--- config.mk ---
export PLATFORM = asap7
export DESIGN_NAME = if_fetch_unit
export DESIGN_NICKNAME = d
export VERILOG_FILES = /design/src/rtl/if_fetch_unit.sv
export SDC_FILE = /design/constraint.sdc
export NUM_CORES = 1
export LEC_CHECK = 0
export BUFFER_PORTS_ARGS = -buffer_cell BUFx2_ASAP7_75t_R
export CAP_MARGIN = 25
export CORE_ASPECT_RATIO = 1.4
export CORE_MARGIN = 2
export CORE_UTILIZATION = 35
export CORNER = TC
export DETAILED_ROUTE_END_ITERATION = 7
export REMOVE_ABC_BUFFERS = 1
export SLEW_MARGIN = 20
export SYNTH_ARGS = -nofsm -noshare
export SYNTH_HDL_FRONTEND = slang
export SYNTH_SLANG_ARGS = --single-unit
--- constraint.sdc ---
# times in ps, capacitances in fF
create_clock -name clk -period 960 [get_ports clk]
set_input_delay 192 -clock clk [delete_from_list [all_inputs] [get_ports clk]]
set_output_delay 192 -clock clk [all_outputs]
set_load 2 [all_outputs]
--- src/rtl/if_fetch_unit.sv ---
// Instruction fetch stage: PC generator with credit-limited in-order imem requests and a fetch queue.
// Optional performance counters are enabled by defining IF_FETCH_PERF_EN.
module if_fetch_unit #(
  parameter logic [31:0] RESET_VEC       = 32'h6000_0000,
  parameter int unsigned FQ_DEPTH        = 4,
  parameter int unsigned MAX_OUTSTANDING = 2
) (
  input  logic        clk,
  input  logic        rst,
  input  logic        i_redirect,
  input  logic [31:0] i_redirect_pc,
  output logic [31:0] imem_addr,
  output logic [3:0]  imem_rmask,
  input  logic [31:0] imem_rdata,
  input  logic        imem_resp,
  output logic        o_valid,
  input  logic        i_ready,
  output logic [31:0] o_inst,
  output logic [31:0] o_pc,
  output logic [31:0] o_pc_next
`ifdef IF_FETCH_PERF_EN
  ,
  output logic [31:0] o_perf_fetched,
  output logic [31:0] o_perf_dropped
`endif
);

  localparam int unsigned PW = $clog2(FQ_DEPTH);
  localparam int unsigned CW = PW + 1;
  localparam logic [CW-1:0] DepthC  = CW'(FQ_DEPTH);
  localparam logic [CW-1:0] MaxOutC = CW'(MAX_OUTSTANDING);

  logic [31:0]   pc_q, pc_d;
  logic [31:0]   resp_pc_q, resp_pc_d;
  logic [CW-1:0] out_cnt_q, out_cnt_d;
  logic [CW-1:0] drop_cnt_q, drop_cnt_d;
  logic [CW-1:0] fq_cnt_q, fq_cnt_d;
  logic [PW-1:0] rd_ptr_q, rd_ptr_d;
  logic [PW-1:0] wr_ptr_q, wr_ptr_d;
  logic [31:0]   fq_inst_q [FQ_DEPTH];
  logic [31:0]   fq_pc_q   [FQ_DEPTH];

  logic          head_valid, pop, resp_live, resp_drop, issue;
  logic [CW-1:0] out_after, drop_after, fq_after, live_after;
  logic [CW:0]   credit_sum;

  always_comb begin
    head_valid = (fq_cnt_q != '0) && !i_redirect;
    pop        = head_valid && i_ready;
    // A response arriving with a redirect belongs to the old stream and is always discarded.
    resp_live  = imem_resp && (drop_cnt_q == '0) && !i_redirect;
    resp_drop  = imem_resp && !resp_live;

    out_after  = out_cnt_q - CW'(imem_resp);
    drop_after = i_redirect ? out_after : (drop_cnt_q - CW'(resp_drop));
    fq_after   = i_redirect ? '0 : (fq_cnt_q + CW'(resp_live) - CW'(pop));
    live_after = out_after - drop_after;
    credit_sum = {1'b0, live_after} + {1'b0, fq_after};

    issue      = !rst && (out_after < MaxOutC) && (credit_sum < {1'b0, DepthC});

    imem_addr  = i_redirect ? i_redirect_pc : pc_q;
    imem_rmask = issue ? 4'hF : 4'h0;

    pc_d       = issue ? (imem_addr + 32'd4) : imem_addr;
    resp_pc_d  = resp_pc_q;
    if (i_redirect) begin
      resp_pc_d = i_redirect_pc;
    end else if (resp_live) begin
      resp_pc_d = resp_pc_q + 32'd4;
    end

    out_cnt_d  = out_after + CW'(issue);
    drop_cnt_d = drop_after;
    fq_cnt_d   = fq_after;
    wr_ptr_d   = i_redirect ? '0 : (wr_ptr_q + PW'(resp_live));
    rd_ptr_d   = i_redirect ? '0 : (rd_ptr_q + PW'(pop));

    o_valid    = head_valid;
    o_inst     = (fq_cnt_q != '0) ? fq_inst_q[rd_ptr_q] : 32'd0;
    o_pc       = (fq_cnt_q != '0) ? fq_pc_q[rd_ptr_q] : 32'd0;
    o_pc_next  = (fq_cnt_q != '0) ? (fq_pc_q[rd_ptr_q] + 32'd4) : 32'd0;
  end

  always_ff @(posedge clk or posedge rst) begin
    if (rst) begin
      pc_q       <= RESET_VEC;
      resp_pc_q  <= RESET_VEC;
      out_cnt_q  <= '0;
      drop_cnt_q <= '0;
      fq_cnt_q   <= '0;
      rd_ptr_q   <= '0;
      wr_ptr_q   <= '0;
    end else begin
      pc_q       <= pc_d;
      resp_pc_q  <= resp_pc_d;
      out_cnt_q  <= out_cnt_d;
      drop_cnt_q <= drop_cnt_d;
      fq_cnt_q   <= fq_cnt_d;
      rd_ptr_q   <= rd_ptr_d;
      wr_ptr_q   <= wr_ptr_d;
    end
  end

  // Queue storage needs no reset: entries are only visible while fq_cnt_q is non-zero.
  always_ff @(posedge clk) begin
    if (resp_live) begin
      fq_inst_q[wr_ptr_q] <= imem_rdata;
      fq_pc_q[wr_ptr_q]   <= resp_pc_q;
    end
  end

`ifdef IF_FETCH_PERF_EN
  logic [31:0] perf_fetched_q, perf_fetched_d;
  logic [31:0] perf_dropped_q, perf_dropped_d;

  always_comb begin
    perf_fetched_d = perf_fetched_q + 32'(pop);
    perf_dropped_d = perf_dropped_q + 32'(resp_drop);
    o_perf_fetched = perf_fetched_q;
    o_perf_dropped = perf_dropped_q;
  end

  always_ff @(posedge clk or posedge rst) begin
    if (rst) begin
      perf_fetched_q <= 32'd0;
      perf_dropped_q <= 32'd0;
    end else begin
      perf_fetched_q <= perf_fetched_d;
      perf_dropped_q <= perf_dropped_d;
    end
  end
`endif

endmodule

# Word-level counts from Yosys, hierarchy flattened
# Memories as Yosys holds them, arrays and structs flattened.
# Cells that the tools add are included.
[word_totals] reg_bits=77 output_inout_bits=133 ramBits=256 n_memories=2 word_cells=50
[op_classes] addsub=12 reduce_logical=13 mux=14 n_lt_le_gt_ge=2
[memory_table] memory="fq_inst_q" words=4 width=32 rd=1 rd_clocked_by_memory_dff=0 wr=1 line_no="40" text="logic [31:0] fq_inst_q [FQ_DEPTH];"
[memory_table] memory="fq_pc_q" words=4 width=32 rd=1 rd_clocked_by_memory_dff=0 wr=1 line_no="41" text="logic [31:0] fq_pc_q [FQ_DEPTH];"
[ops] cell="32-bit 2-to-1 mux" count=7
[ops] cell="32-bit by 3-bit adder with 32-bit output (second input constant)" count=3
[ops] cell="3-bit by 1-bit subtractor with 3-bit output" count=3
[ops] cell="1-bit logical AND" count=7
[ops] cell="3-bit by 1-bit adder with 3-bit output" count=2
[ops] cell="3-bit 2-to-1 mux" count=2
[ops] cell="2-bit by 1-bit adder with 2-bit output" count=2
[ops] cell="3-bit by 3-bit adder with 4-bit output" count=1
[ops] cell="4-bit by 3-bit < comparator with 1-bit output (second input constant)" count=1
[ops] cell="2-bit 2-to-1 mux" count=2
[ops] cell="4-bit 2-to-1 mux" count=1
[ops] cell="1-bit logical NOT" count=3
[ops] cell="3-bit logical NOT" count=1
[ops] cell="3-bit by 2-bit < comparator with 1-bit output (second input constant)" count=1
[ops] cell="3-bit nonzero test" count=1
[ops] cell="3-bit subtractor" count=1
[ops] cell="1-bit 2-to-1 mux" count=2
[ops] cell="2-bit nonzero test" count=1

# Depth between registers and ports, before layout
# Gate-level depths: netlist of the first run.
[depth] ltp_word=12 mapped_depth=17 ltp_nobuf=14

# Worst setup path after synthesis of the first run
# Ideal clock, no wire load.
[synth_timing] path_kind="input to output" from="input port i_redirect" to="output port imem_rmask[0]" stages=14 t_required_ps=768.0 setup_slack_ps=86.1 arrival_ps=681.9 path_cell_list="BUFx3 > BUFx3 > BUFx2 > BUFx2 > BUFx2 > BUFx2 > BUFx2 > AOI21x1 > FAx1 > NOR2x1 > OR4x1 > AND2x4 > AND2x2 > BUFx2"
[synth_via] elab_chain_cells=11
[synth_lines] element="from (decl)" line_no="10" text="input logic i_redirect,"
[synth_lines] element="1-bit logical NOT" line_no="51" text="resp_live = imem_resp && (drop_cnt_q == '0) && !i_redirect;"
[synth_lines] element="1-bit logical AND" line_no="51"
[synth_lines] element="1-bit logical NOT" line_no="52" text="resp_drop = imem_resp && !resp_live;"
[synth_lines] element="1-bit logical AND" line_no="52"
[synth_lines] element="3-bit by 1-bit subtractor with 3-bit output" line_no="55" text="drop_after = i_redirect ? out_after : (drop_cnt_q - CW'(resp_drop));"
[synth_lines] element="3-bit 2-to-1 mux *" line_no="55"
[synth_lines] element="via drop_after[1]" line_no="44" text="logic [CW-1:0] out_after, drop_after, fq_after, live_after;"
[synth_lines] element="3-bit subtractor *" line_no="57" text="live_after = out_after - drop_after;"
[synth_lines] element="3-bit by 3-bit adder with 4-bit output *" line_no="58" text="credit_sum = {1'b0, live_after} + {1'b0, fq_after};"
[synth_lines] element="4-bit by 3-bit < comparator with 1-bit output *" line_no="60" text="issue = !rst && (out_after < MaxOutC) && (credit_sum < {1'b0, DepthC});"
[synth_lines] element="1-bit logical AND *" line_no="60"
[synth_lines] element="via issue" line_no="43" text="logic head_valid, pop, resp_live, resp_drop, issue;"
[synth_lines] element="4-bit 2-to-1 mux *" line_no="63" text="imem_rmask = issue ? 4'hF : 4'h0;"
[synth_lines] element="to (decl)" line_no="13" text="output logic [3:0] imem_rmask,"
# The timed path passes the listed nets; every way through them passes the cells marked *.

# Final worst setup path of the first run
[layout_timing] from="register rd_ptr_q[1]" to="output port o_pc_next[30]"
[layout_via] elab_chain_cells=3
[layout_lines] element="from (decl)" line_no="38" text="logic [PW-1:0] rd_ptr_q, rd_ptr_d;"
[layout_lines] element="from (signal assigned)" line_no="100" text="rd_ptr_q <= rd_ptr_d;"
[layout_lines] element="memory 4 x 32 bit"
[layout_lines] element="32-bit by 3-bit adder with 32-bit output" line_no="82" text="o_pc_next = (fq_cnt_q != '0) ? (fq_pc_q[rd_ptr_q] + 32'd4) : 32'd0;"
[layout_lines] element="32-bit 2-to-1 mux" line_no="82"
[layout_lines] element="to (decl)" line_no="20" text="output logic [31:0] o_pc_next"
# Every way passes these cells.

==> impl_metrics.env, run 1 <==
export IMPL_run_status="completed"
export IMPL_setup_viol=0
export IMPL_grt_pass1_wl_mm=8.72
export IMPL_timing_slew_headroom_pct=25.0
export IMPL_m4WireLength_um=431
export IMPL_post_dp_hpwl_mm=3.79
export IMPL_tritoncts_clock_tree="built"
export IMPL_via_count=16600
export IMPL_cp_arrival_ps=627
export IMPL_i_o_pin_total=202
export IMPL_dpl_cell_count=2262
export IMPL_max_clock_path_buffers=3
export IMPL_finish_net_count=2125
export IMPL_wl_mm=5.79
export IMPL_initial_utilization_pct=35.5
export IMPL_clk_latency_ps=94
export IMPL_cts_sinks=333
export IMPL_rrSetupSlack_ps=349
export IMPL_holdPathStages=1
export IMPL_mostFrequentLayoutCells="DFFHQNx1_ASAP7_75t_R, AND2x2_ASAP7_75t_R, BUFx2_ASAP7_75t_R"
export IMPL_synth_main_ff_cell="DFFHQNx1_ASAP7_75t_R"
export IMPL_post_cts_hold_buffer_count=0
export IMPL_route_antenna_remaining_nets=0
export IMPL_via_per_inst=7.22
export IMPL_worst_pin_slew_ps=240
export IMPL_synthDistinctLibCells=33
export IMPL_grt_max_degree=131
export IMPL_ff2ff_path_depth=14
export IMPL_asyncSetResetFlopFracSynth_pct=23.1
export IMPL_rows=116
export IMPL_final_common_cell="DFFHQNx1_ASAP7_75t_R"
export IMPL_first_global_vias=15600
export IMPL_post_cts_repair_setup_buffers=0
export IMPL_first_pass_iters=4
export IMPL_critical_path_end_type="primary output"
export IMPL_crit_fanout=36
export IMPL_regToRegEndpoint="pc_q[18]"
export IMPL_place_congestion=0.549
export IMPL_worst_hold_endpoint="fq_pc_q[0][3]"
export IMPL_core_area_sq_um=705
export IMPL_insertedDiodeCount=0
export IMPL_die_area_sq_um=949
export IMPL_yosysWarningCount=1
export IMPL_cts_made_buffers=20
export IMPL_synth_area_per_cell_sq_um=0.131
export IMPL_post_route_cells_drive_above_1_share_pct=38.5
export IMPL_min_delay_path_class="reg2reg"
export IMPL_cts_clk_slew_worst_paths_ps=17
export IMPL_final_cells=2300
export IMPL_register_area_share_after_synthesis_pct=41.4
export IMPL_hold_path_startpoint="fq_pc_q[0][3]"
export IMPL_grt_remaining_overflow=0
export IMPL_netlist_area_sq_um=251
export IMPL_synthesis_instances=1911
export IMPL_worstSetupPathType="reg2out"
export IMPL_final_count_of_hold_timing_violations=0
export IMPL_dieWidth_um=26.6
export IMPL_post_route_period_util_pct=85.3
export IMPL_grt_setup_unrepaired="false"
export IMPL_ys_seq_elements=333
export IMPL_port_buffers=201
export IMPL_cts_root_buffer_cell="BUFx8_ASAP7_75t_R"
export IMPL_layout_area_overhead_vs_synth_pct=9.23
export IMPL_die_height_um=35.7
export IMPL_power_density_nw_per_um2=6250
export IMPL_drtIter0Drc=282
export IMPL_ir_drop_mv=2.00
export IMPL_critPathRequiredTime_ps=768
export IMPL_hold_ws_ps=53.4
export IMPL_timing_max_cap_violations=0
export IMPL_final_period_minus_worst_setup_slack_ps=819
export IMPL_detailroute_wirelength_m3_mm=2.94
export IMPL_wl_per_cell_um=2.52
export IMPL_htree_num_levels=1
export IMPL_achievable_frequency_mhz=1220
export IMPL_timing_clock_skew_ps=10.1
export IMPL_post_detailed_route_drc_marker_count=0
export IMPL_critPathLaunchType="flip-flop"
export IMPL_post_cts_resize_count=0
export IMPL_final_tns_setup_ps=0
export IMPL_report_final_slew_viol_count=0
export IMPL_static_leakage_power_uw=0.251
export IMPL_grt_total_usage_pct=7.13
export IMPL_wl_m2_mm=2.22
export IMPL_r2r_start="fq_cnt_q[1]"
Yosys cell counts (3+ instances only):
library cell             number  area [sq um]
AND4x1_ASAP7_75t_R           18          1.84
OR3x1_ASAP7_75t_R            21          1.84
OR5x1_ASAP7_75t_R             3         0.350
NAND2x1_ASAP7_75t_R         192          16.8
AND5x1_ASAP7_75t_R            7         0.816
BUFx2_ASAP7_75t_R           156          11.4
DFFASRHQNx1_ASAP7_75t_R      77          29.2
XOR2x2_ASAP7_75t_R           36          5.77
DFFHQNx1_ASAP7_75t_R        256          74.6
OA211x2_ASAP7_75t_R         113          13.2
BUFx4f_ASAP7_75t_R            4         0.467
AND3x1_ASAP7_75t_R           39          3.41
AO21x1_ASAP7_75t_R          182          15.9
NOR2x1_ASAP7_75t_R           93          8.14
AND2x2_ASAP7_75t_R          218          19.1
OAI21x1_ASAP7_75t_R          72          8.40
AOI21x1_ASAP7_75t_R          91          10.6
NAND3x1_ASAP7_75t_R           3         0.481
OA21x2_ASAP7_75t_R           90          9.19
OA22x2_ASAP7_75t_R            3         0.437
OR2x2_ASAP7_75t_R            40          3.50
OR4x1_ASAP7_75t_R            10          1.02
INVx1_ASAP7_75t_R           125          5.47
BUFx3_ASAP7_75t_R            16          1.40
XNOR2x2_ASAP7_75t_R          36          5.77
stage by stage:
step / power (uW) / utilization (%) / setup slack, ps / cell area [sq um]
after floorplan: 1220 / - / -821 / 241
after global placement: 1400 / 37.5 / 177 / 264
after detailed placement: 1410 / 37.5 / 177 / 264
after CTS: 1730 / 38.7 / 132 / 273
after global routing: 1780 / 38.8 / 115 / 274
final: 1710 / 38.8 / 141 / 274
registers in the layout, indices dropped and copies added (netlist names):
| register | flops |
|---|---|
| fq_cnt_q | 3 |
| drop_cnt_q | 3 |
| pc_q | 32 |
| fq_pc_q | 128 |
| resp_pc_q | 32 |
| rd_ptr_q | 2 |
| fq_inst_q | 128 |
| out_cnt_q | 3 |
| wr_ptr_q | 2 |
area by class of cell:
class | count | area [sq um]
clock inverter | 6 | 0.948
tie | 77 | 3.37
fill | 3414 | 431
tap | 232 | 6.77
multi-input combinational | 1276 | 128
sequential | 333 | 104
inverter | 125 | 5.50
timing repair buffer | 221 | 17.6
clock buffer | 30 | 7.70
worst max-delay path by stage:
stage / start / slack (ps) / cells after the start / end
global placement: imem_resp / 177 / 13 / imem_rmask[0]
finish: rd_ptr_q[1] / 141 / 10 / o_pc_next[30]
floorplan: rd_ptr_q[0] / -821 / 8 / o_pc_next[30]
global route: rd_ptr_q[1] / 115 / 10 / o_pc_next[30]
CTS: rd_ptr_q[1] / 132 / 10 / o_pc_next[30]
detailed placement: imem_resp / 177 / 13 / imem_rmask[2]
where the power goes:
part           total, uW  internal [uW]  switching [uW]
logic                781            396             386
registers            608            540            67.5
clock network        321            169             152
cells by family (layout without fill, tap and decap cells):
logic type,after synthesis,in the layout,share of synthesized area [%]
AND/OR/NAND/NOR,647,647,23.0
flip-flops,333,333,41.4
buffers and inverters,301,382,7.46
other,1,77,0.0175
adder cells (fa/ha/maj),2,2,0.163
AO/OA/AOI/OAI,554,554,23.2
XOR/XNOR,73,73,4.68
critical path, stage by stage, from the launching register on:
cell and delay (ps):
DFFASRHQNx1_ASAP7_75t_R 65, INVx2_ASAP7_75t_R 56, BUFx3_ASAP7_75t_R 68, OA211x2_ASAP7_75t_R 37, AO21x1_ASAP7_75t_R 24, AND4x1_ASAP7_75t_R 67
AND3x1_ASAP7_75t_R 84, AND4x1_ASAP7_75t_R 50, XOR2x2_ASAP7_75t_R 30, AND2x2_ASAP7_75t_R 18, BUFx2_ASAP7_75t_R 23
metal layers:
metal	GRT usage, %	vias up	part of all wire [%]
M5	1.67	0	3.4
M1	-	6473	-
M2	15.5	9302	38
M4	1.71	136	7.4
M7	0	-	0
M6	0	0	0
M3	15.6	702	51
Power figures use the tool's default switching activity.
==> run 2, diff against run 1 <==
==> constraint.sdc (replaced) <==
# times in ps, capacitances in fF
create_clock -name clk -period 815 [get_ports clk]
set_input_delay 163 -clock clk [delete_from_list [all_inputs] [get_ports clk]]
set_output_delay 163 -clock clk [all_outputs]
set_load 2 [all_outputs]
==> impl_metrics.env, run 2 (synthesis gave the netlist of run 1 again) <==
export IMPL_run_status="completed"
export IMPL_power_switching_uw=715
export IMPL_critPathRequiredTime_ps=652
export IMPL_power_density_nw_per_um2=7410
export IMPL_cp_arrival_ps=619
export IMPL_place_congestion=0.541
export IMPL_p_comb_share_pct=45.6
export IMPL_final_common_cell="DFFHQNx1_ASAP7_75t_R"
export IMPL_post_cts_resize_count=0
export IMPL_grt_pass1_wl_mm=8.70
export IMPL_setup_ws_ps=33.2
export IMPL_wl_mm=5.80
export IMPL_netSwitchingFraction_pct=35.0
export IMPL_via_per_inst=7.18
export IMPL_post_detailed_route_drc_marker_count=0
export IMPL_share_of_total_power_in_the_clock_network_pct=19.4
export IMPL_final_tns_setup_ps=0
export IMPL_biggestRegsByFlops="fq_inst_q (128), fq_pc_q (128)"
export IMPL_final_cells=2311
export IMPL_cts_root_buffer_cell="BUFx8_ASAP7_75t_R"
export IMPL_wl_per_cell_um=2.51
export IMPL_static_leakage_power_uw=0.256
export IMPL_crit_fanout=65
export IMPL_cts_sinks=333
export IMPL_insertedDiodeCount=0
export IMPL_post_dp_hpwl_mm=3.90
export IMPL_path_buf_inv=2
export IMPL_timing_max_cap_violations=0
export IMPL_power_total_uw=2040
export IMPL_clk_latency_ps=92
export IMPL_layout_area_overhead_vs_synth_pct=9.98
export IMPL_detailroute_wirelength_m3_mm=2.94
export IMPL_cts_made_buffers=20
export IMPL_timing_slew_headroom_pct=29.6
export IMPL_critPathLaunchType="flip-flop"
export IMPL_post_cts_repair_setup_buffers=0
export IMPL_grt_remaining_overflow=0
export IMPL_htree_num_levels=1
export IMPL_dieWidth_um=26.6
export IMPL_die_height_um=35.7
export IMPL_min_delay_path_class="reg2reg"
export IMPL_via_count=16600
export IMPL_critPathMostFrequentCell="AND4x1_ASAP7_75t_R"
export IMPL_max_clock_path_buffers=3
export IMPL_grt_max_degree=127
export IMPL_worst_path_max_delay_cell="BUFx3_ASAP7_75t_R"
export IMPL_mostFrequentLayoutCells="DFFHQNx1_ASAP7_75t_R, AND2x2_ASAP7_75t_R, BUFx2_ASAP7_75t_R"
export IMPL_hold_ws_ps=53.4
export IMPL_timing_clock_skew_ps=8.84
export IMPL_cts_clk_slew_worst_paths_ps=17
export IMPL_m4WireLength_um=406
export IMPL_dp_worst_setup_slack_ps=88.2
export IMPL_grt_setup_unrepaired="false"
export IMPL_report_final_slew_viol_count=0
export IMPL_grt_total_usage_pct=7.14
export IMPL_final_count_of_hold_timing_violations=0
export IMPL_i_o_pin_total=202
export IMPL_tritoncts_clock_tree="built"
export IMPL_core_area_sq_um=705
export IMPL_post_cts_hold_buffer_count=0
export IMPL_port_buffers=201
export IMPL_worst_pin_slew_ps=225
export IMPL_achievable_frequency_mhz=1280
export IMPL_initial_utilization_pct=35.5
export IMPL_critical_path_max_stage_delay_ps=85
export IMPL_first_pass_iters=4
export IMPL_drtIter0Drc=340
export IMPL_rows=116
export IMPL_post_route_period_util_pct=95.9
export IMPL_cellInternalPower_uw=1330
export IMPL_critical_path_end_type="primary output"
export IMPL_path_cells="BUFx3 > OA211x2 > OA222x2 > AND4x1 > AND3x1 > AND4x1 > XOR2x2 > AND2x2 > BUFx2"
export IMPL_die_area_sq_um=949
export IMPL_p_seq_share_pct=35.1
export IMPL_wl_m2_mm=2.24
export IMPL_setup_viol=0
export IMPL_final_period_minus_worst_setup_slack_ps=782
export IMPL_route_antenna_remaining_nets=0
export IMPL_worstSetupPathType="reg2out"
export IMPL_post_route_cells_drive_above_1_share_pct=38.9
export IMPL_critPathTopFamily="simple AND/OR/NAND/NOR gates"
export IMPL_ir_drop_mv=1.71
export IMPL_finish_net_count=2136
export IMPL_first_global_vias=15600
export IMPL_dpl_cell_count=2269
## run 2: final cells by class
| class | instances | area (sq um) |
|---|---|---|
| clock inverters | 4 | 0.365 |
| tie cells | 77 | 3.37 |
| fillers | 3395 | 430 |
| multi-input cells | 1276 | 128 |
| well taps | 232 | 6.77 |
| clock buffers | 32 | 8.46 |
| repair buffers | 232 | 19.3 |
| inverters | 125 | 5.50 |
| flip-flops and latches | 333 | 104 |
## run 2: worst paths after layout
path / start / endpoint / slack (ps) / cells past startpoint
max: rd_ptr_q[1] / o_pc_next[30] / 33 / 9
min: fq_pc_q[0][0] / fq_pc_q[0][0] / 53 / 1
max reg2reg: fq_cnt_q[1] / pc_q[18] / 225 / 15
min reg2reg: fq_pc_q[0][0] / fq_pc_q[0][0] / 53 / 1
max in group asynchronous: rst / resp_pc_q[29] / 523 / 3
min in group asynchronous: rst / pc_q[14] / 118 / 2
## run 2: stage by stage
step / area (sq um) / utilization [%]
2_1_floorplan: 241 / -
3_3_place_gp: 265 / 37.5
3_5_place_dp: 265 / 37.5
4_1_cts: 274 / 38.8
5_1_grt: 276 / 39.1
6_report: 276 / 39.1
## run 2: power groups by stage
stage | clock network, uW | registers, uW | logic, uW
floorplan | 0 | 746 | 691
global placement | 0 | 730 | 930
detailed placement | 0 | 732 | 936
CTS | 403 | 717 | 938
global route | 417 | 721 | 979
finish | 396 | 716 | 931
## run 2: metal layers
| layer | vias to the layer above | part of all wire [%] | track usage [%] |
|---|---|---|---|
| M4 | 136 | 7.0 | 1.67 |
| M3 | 676 | 51 | 15.4 |
| M2 | 9289 | 39 | 15.7 |
| M1 | 6495 | - | - |
| M5 | 0 | 3.6 | 1.78 |
| M7 | - | 0 | 0 |
| M6 | 0 | 0 | 0 |
==> run 3, diff against run 2 <==
--- a/config.mk
+++ b/config.mk
@@ -8,7 +8,6 @@
 export BUFFER_PORTS_ARGS = -buffer_cell BUFx2_ASAP7_75t_R
 export CAP_MARGIN = 25
 export CORE_ASPECT_RATIO = 1.4
-export CORE_MARGIN = 2
 export CORE_UTILIZATION = 35
 export CORNER = TC
 export DETAILED_ROUTE_END_ITERATION = 7
==> impl_metrics.env, run 3 (synthesis gave the netlist of run 1 again) <==
export IMPL_path_cells="INVx2 > BUFx3 > OA211x2 > AO21x1 > AND5x1 > AND3x1 > AND4x1 > XOR2x2 > AND2x2 > BUFx2"
export IMPL_fin_util_pct=38.7
export IMPL_die_area_sq_um=829
export IMPL_ir_drop_mv=1.90
export IMPL_report_final_slew_viol_count=0
export IMPL_cts_made_buffers=20
export IMPL_final_count_of_hold_timing_violations=0
export IMPL_post_route_cells_drive_above_1_share_pct=38.7
export IMPL_insertedDiodeCount=0
export IMPL_first_global_vias=15900
export IMPL_rows=116
export IMPL_post_cts_hold_buffer_count=0
export IMPL_static_leakage_power_uw=0.251
export IMPL_post_cts_resize_count=0
export IMPL_worst_path_max_delay_cell="AND3x1_ASAP7_75t_R"
export IMPL_crit_fanout=47
export IMPL_biggestRegsByFlops="fq_inst_q (128), fq_pc_q (128)"
export IMPL_critPathLaunchType="flip-flop"
export IMPL_route_antenna_remaining_nets=0
export IMPL_worstSetupPathType="reg2out"
export IMPL_cts_root_buffer_cell="BUFx8_ASAP7_75t_R"
export IMPL_setup_ws_ps=44.7
export IMPL_timing_max_cap_violations=0
export IMPL_final_common_cell="DFFHQNx1_ASAP7_75t_R"
export IMPL_place_congestion=0.539
export IMPL_post_cts_repair_setup_buffers=0
export IMPL_finish_net_count=2130
export IMPL_layout_area_overhead_vs_synth_pct=9.20
export IMPL_timing_slew_headroom_pct=24.5
export IMPL_die_height_um=33.7
export IMPL_cp_arrival_ps=607
export IMPL_critical_path_end_type="primary output"
export IMPL_critical_path_max_stage_delay_ps=70
export IMPL_initial_utilization_pct=35.5
export IMPL_grt_setup_unrepaired="false"
export IMPL_layout_cell_area_non_filler_sq_um=274
export IMPL_clk_latency_ps=92
export IMPL_mostFrequentLayoutCells="DFFHQNx1_ASAP7_75t_R, AND2x2_ASAP7_75t_R, BUFx2_ASAP7_75t_R"
export IMPL_placed_area_sq_um=265
export IMPL_drtIter0Drc=296
export IMPL_post_dp_hpwl_mm=3.72
export IMPL_wl_m2_mm=2.17
export IMPL_final_period_minus_worst_setup_slack_ps=770
export IMPL_dieWidth_um=24.6
export IMPL_htree_num_levels=1
export IMPL_achievable_frequency_mhz=1300
export IMPL_cts_sinks=333
export IMPL_power_density_nw_per_um2=7340
export IMPL_dp_worst_setup_slack_ps=89.2
export IMPL_grt_remaining_overflow=0
export IMPL_max_clock_path_buffers=3
export IMPL_power_total_uw=2010
export IMPL_grt_max_degree=100
export IMPL_timing_clock_skew_ps=10.1
export IMPL_m4WireLength_um=369
export IMPL_cts_clk_slew_worst_paths_ps=17
export IMPL_worst_pin_slew_ps=241
export IMPL_via_per_inst=7.24
export IMPL_detailroute_wirelength_m3_mm=2.90
export IMPL_wl_per_cell_um=2.44
export IMPL_critPathRequiredTime_ps=652
export IMPL_via_count=16700
export IMPL_first_pass_iters=4
export IMPL_grt_total_usage_pct=7.99
export IMPL_grt_pass1_wl_mm=8.62
export IMPL_post_detailed_route_drc_marker_count=0
export IMPL_post_route_period_util_pct=94.5
export IMPL_wl_mm=5.63
export IMPL_hold_ws_ps=53.2
export IMPL_core_area_sq_um=707
export IMPL_i_o_pin_total=202
export IMPL_run_status="completed"
export IMPL_setup_viol=0
export IMPL_min_delay_path_class="reg2reg"
export IMPL_tritoncts_clock_tree="built"
export IMPL_port_buffers=201
==> run 3: cell count changes in the layout (fill, tap and decap cells not counted), sizes merged <==
cell     before  now
INV         129  130
BUF         264  256
CKINVDC       0    1
==> run 3: per-stage QoR <==
step / instances / setup TNS (ps)
2_1_floorplan: 1811 / -53850
3_3_place_gp: 2267 / 0
3_5_place_dp: 2267 / 0
4_1_cts: 2303 / 0
5_1_grt: 2305 / 0
6_report: 2305 / 0
==> run 3: power by group <==
part | leakage [uW] | switching [uW] | internal, uW
registers | 0.0694 | 79.6 | 636
clock network | 0.0125 | 177 | 201
logic | 0.169 | 450 | 465
==> run 3: final timing paths <==
kind	start	endpoint	slack, ps	cells after the start
worst max register to register	fq_cnt_q[1]	pc_q[18]	204	14
max in group asynchronous	rst	resp_pc_q[29]	529	3
worst min register to register	fq_pc_q[0][1]	fq_pc_q[0][1]	53	1
min in group asynchronous	rst	pc_q[11]	106	2
worst min-delay path	fq_pc_q[0][1]	fq_pc_q[0][1]	53	1
worst max-delay path	rd_ptr_q[1]	o_pc_next[30]	45	10
==> run 3: cell type report <==
cell class / count / area [sq um]
fill: 3416 / 433
timing repair buffer: 226 / 17.7
sequential: 333 / 104
tie: 77 / 3.37
multi-input combinational: 1276 / 128
clock inverter: 6 / 0.685
inverter: 125 / 5.50
tap: 232 / 6.77
clock buffer: 30 / 7.76
==> run 3: worst max-delay path, delay by kind of cell, from the launching register on <==
family / cells / cell delay (ps)
xor gates and xnor gates: 1 / 30
AOI/OAI and AO/OA: 2 / 73
DFF: 1 / 65
and+or+nand+nor: 4 / 184
buffers and inverters: 3 / 123
==> run 3: per-layer routing <==
| layer | share of wire, % | track usage, % |
|---|---|---|
| M2 | 38 | 17.7 |
| M3 | 52 | 17.5 |
| M4 | 6.5 | 1.20 |
| M5 | 2.9 | 1.59 |
| M6 | 0.14 | 0.313 |
| M7 | 0.39 | 0.557 |
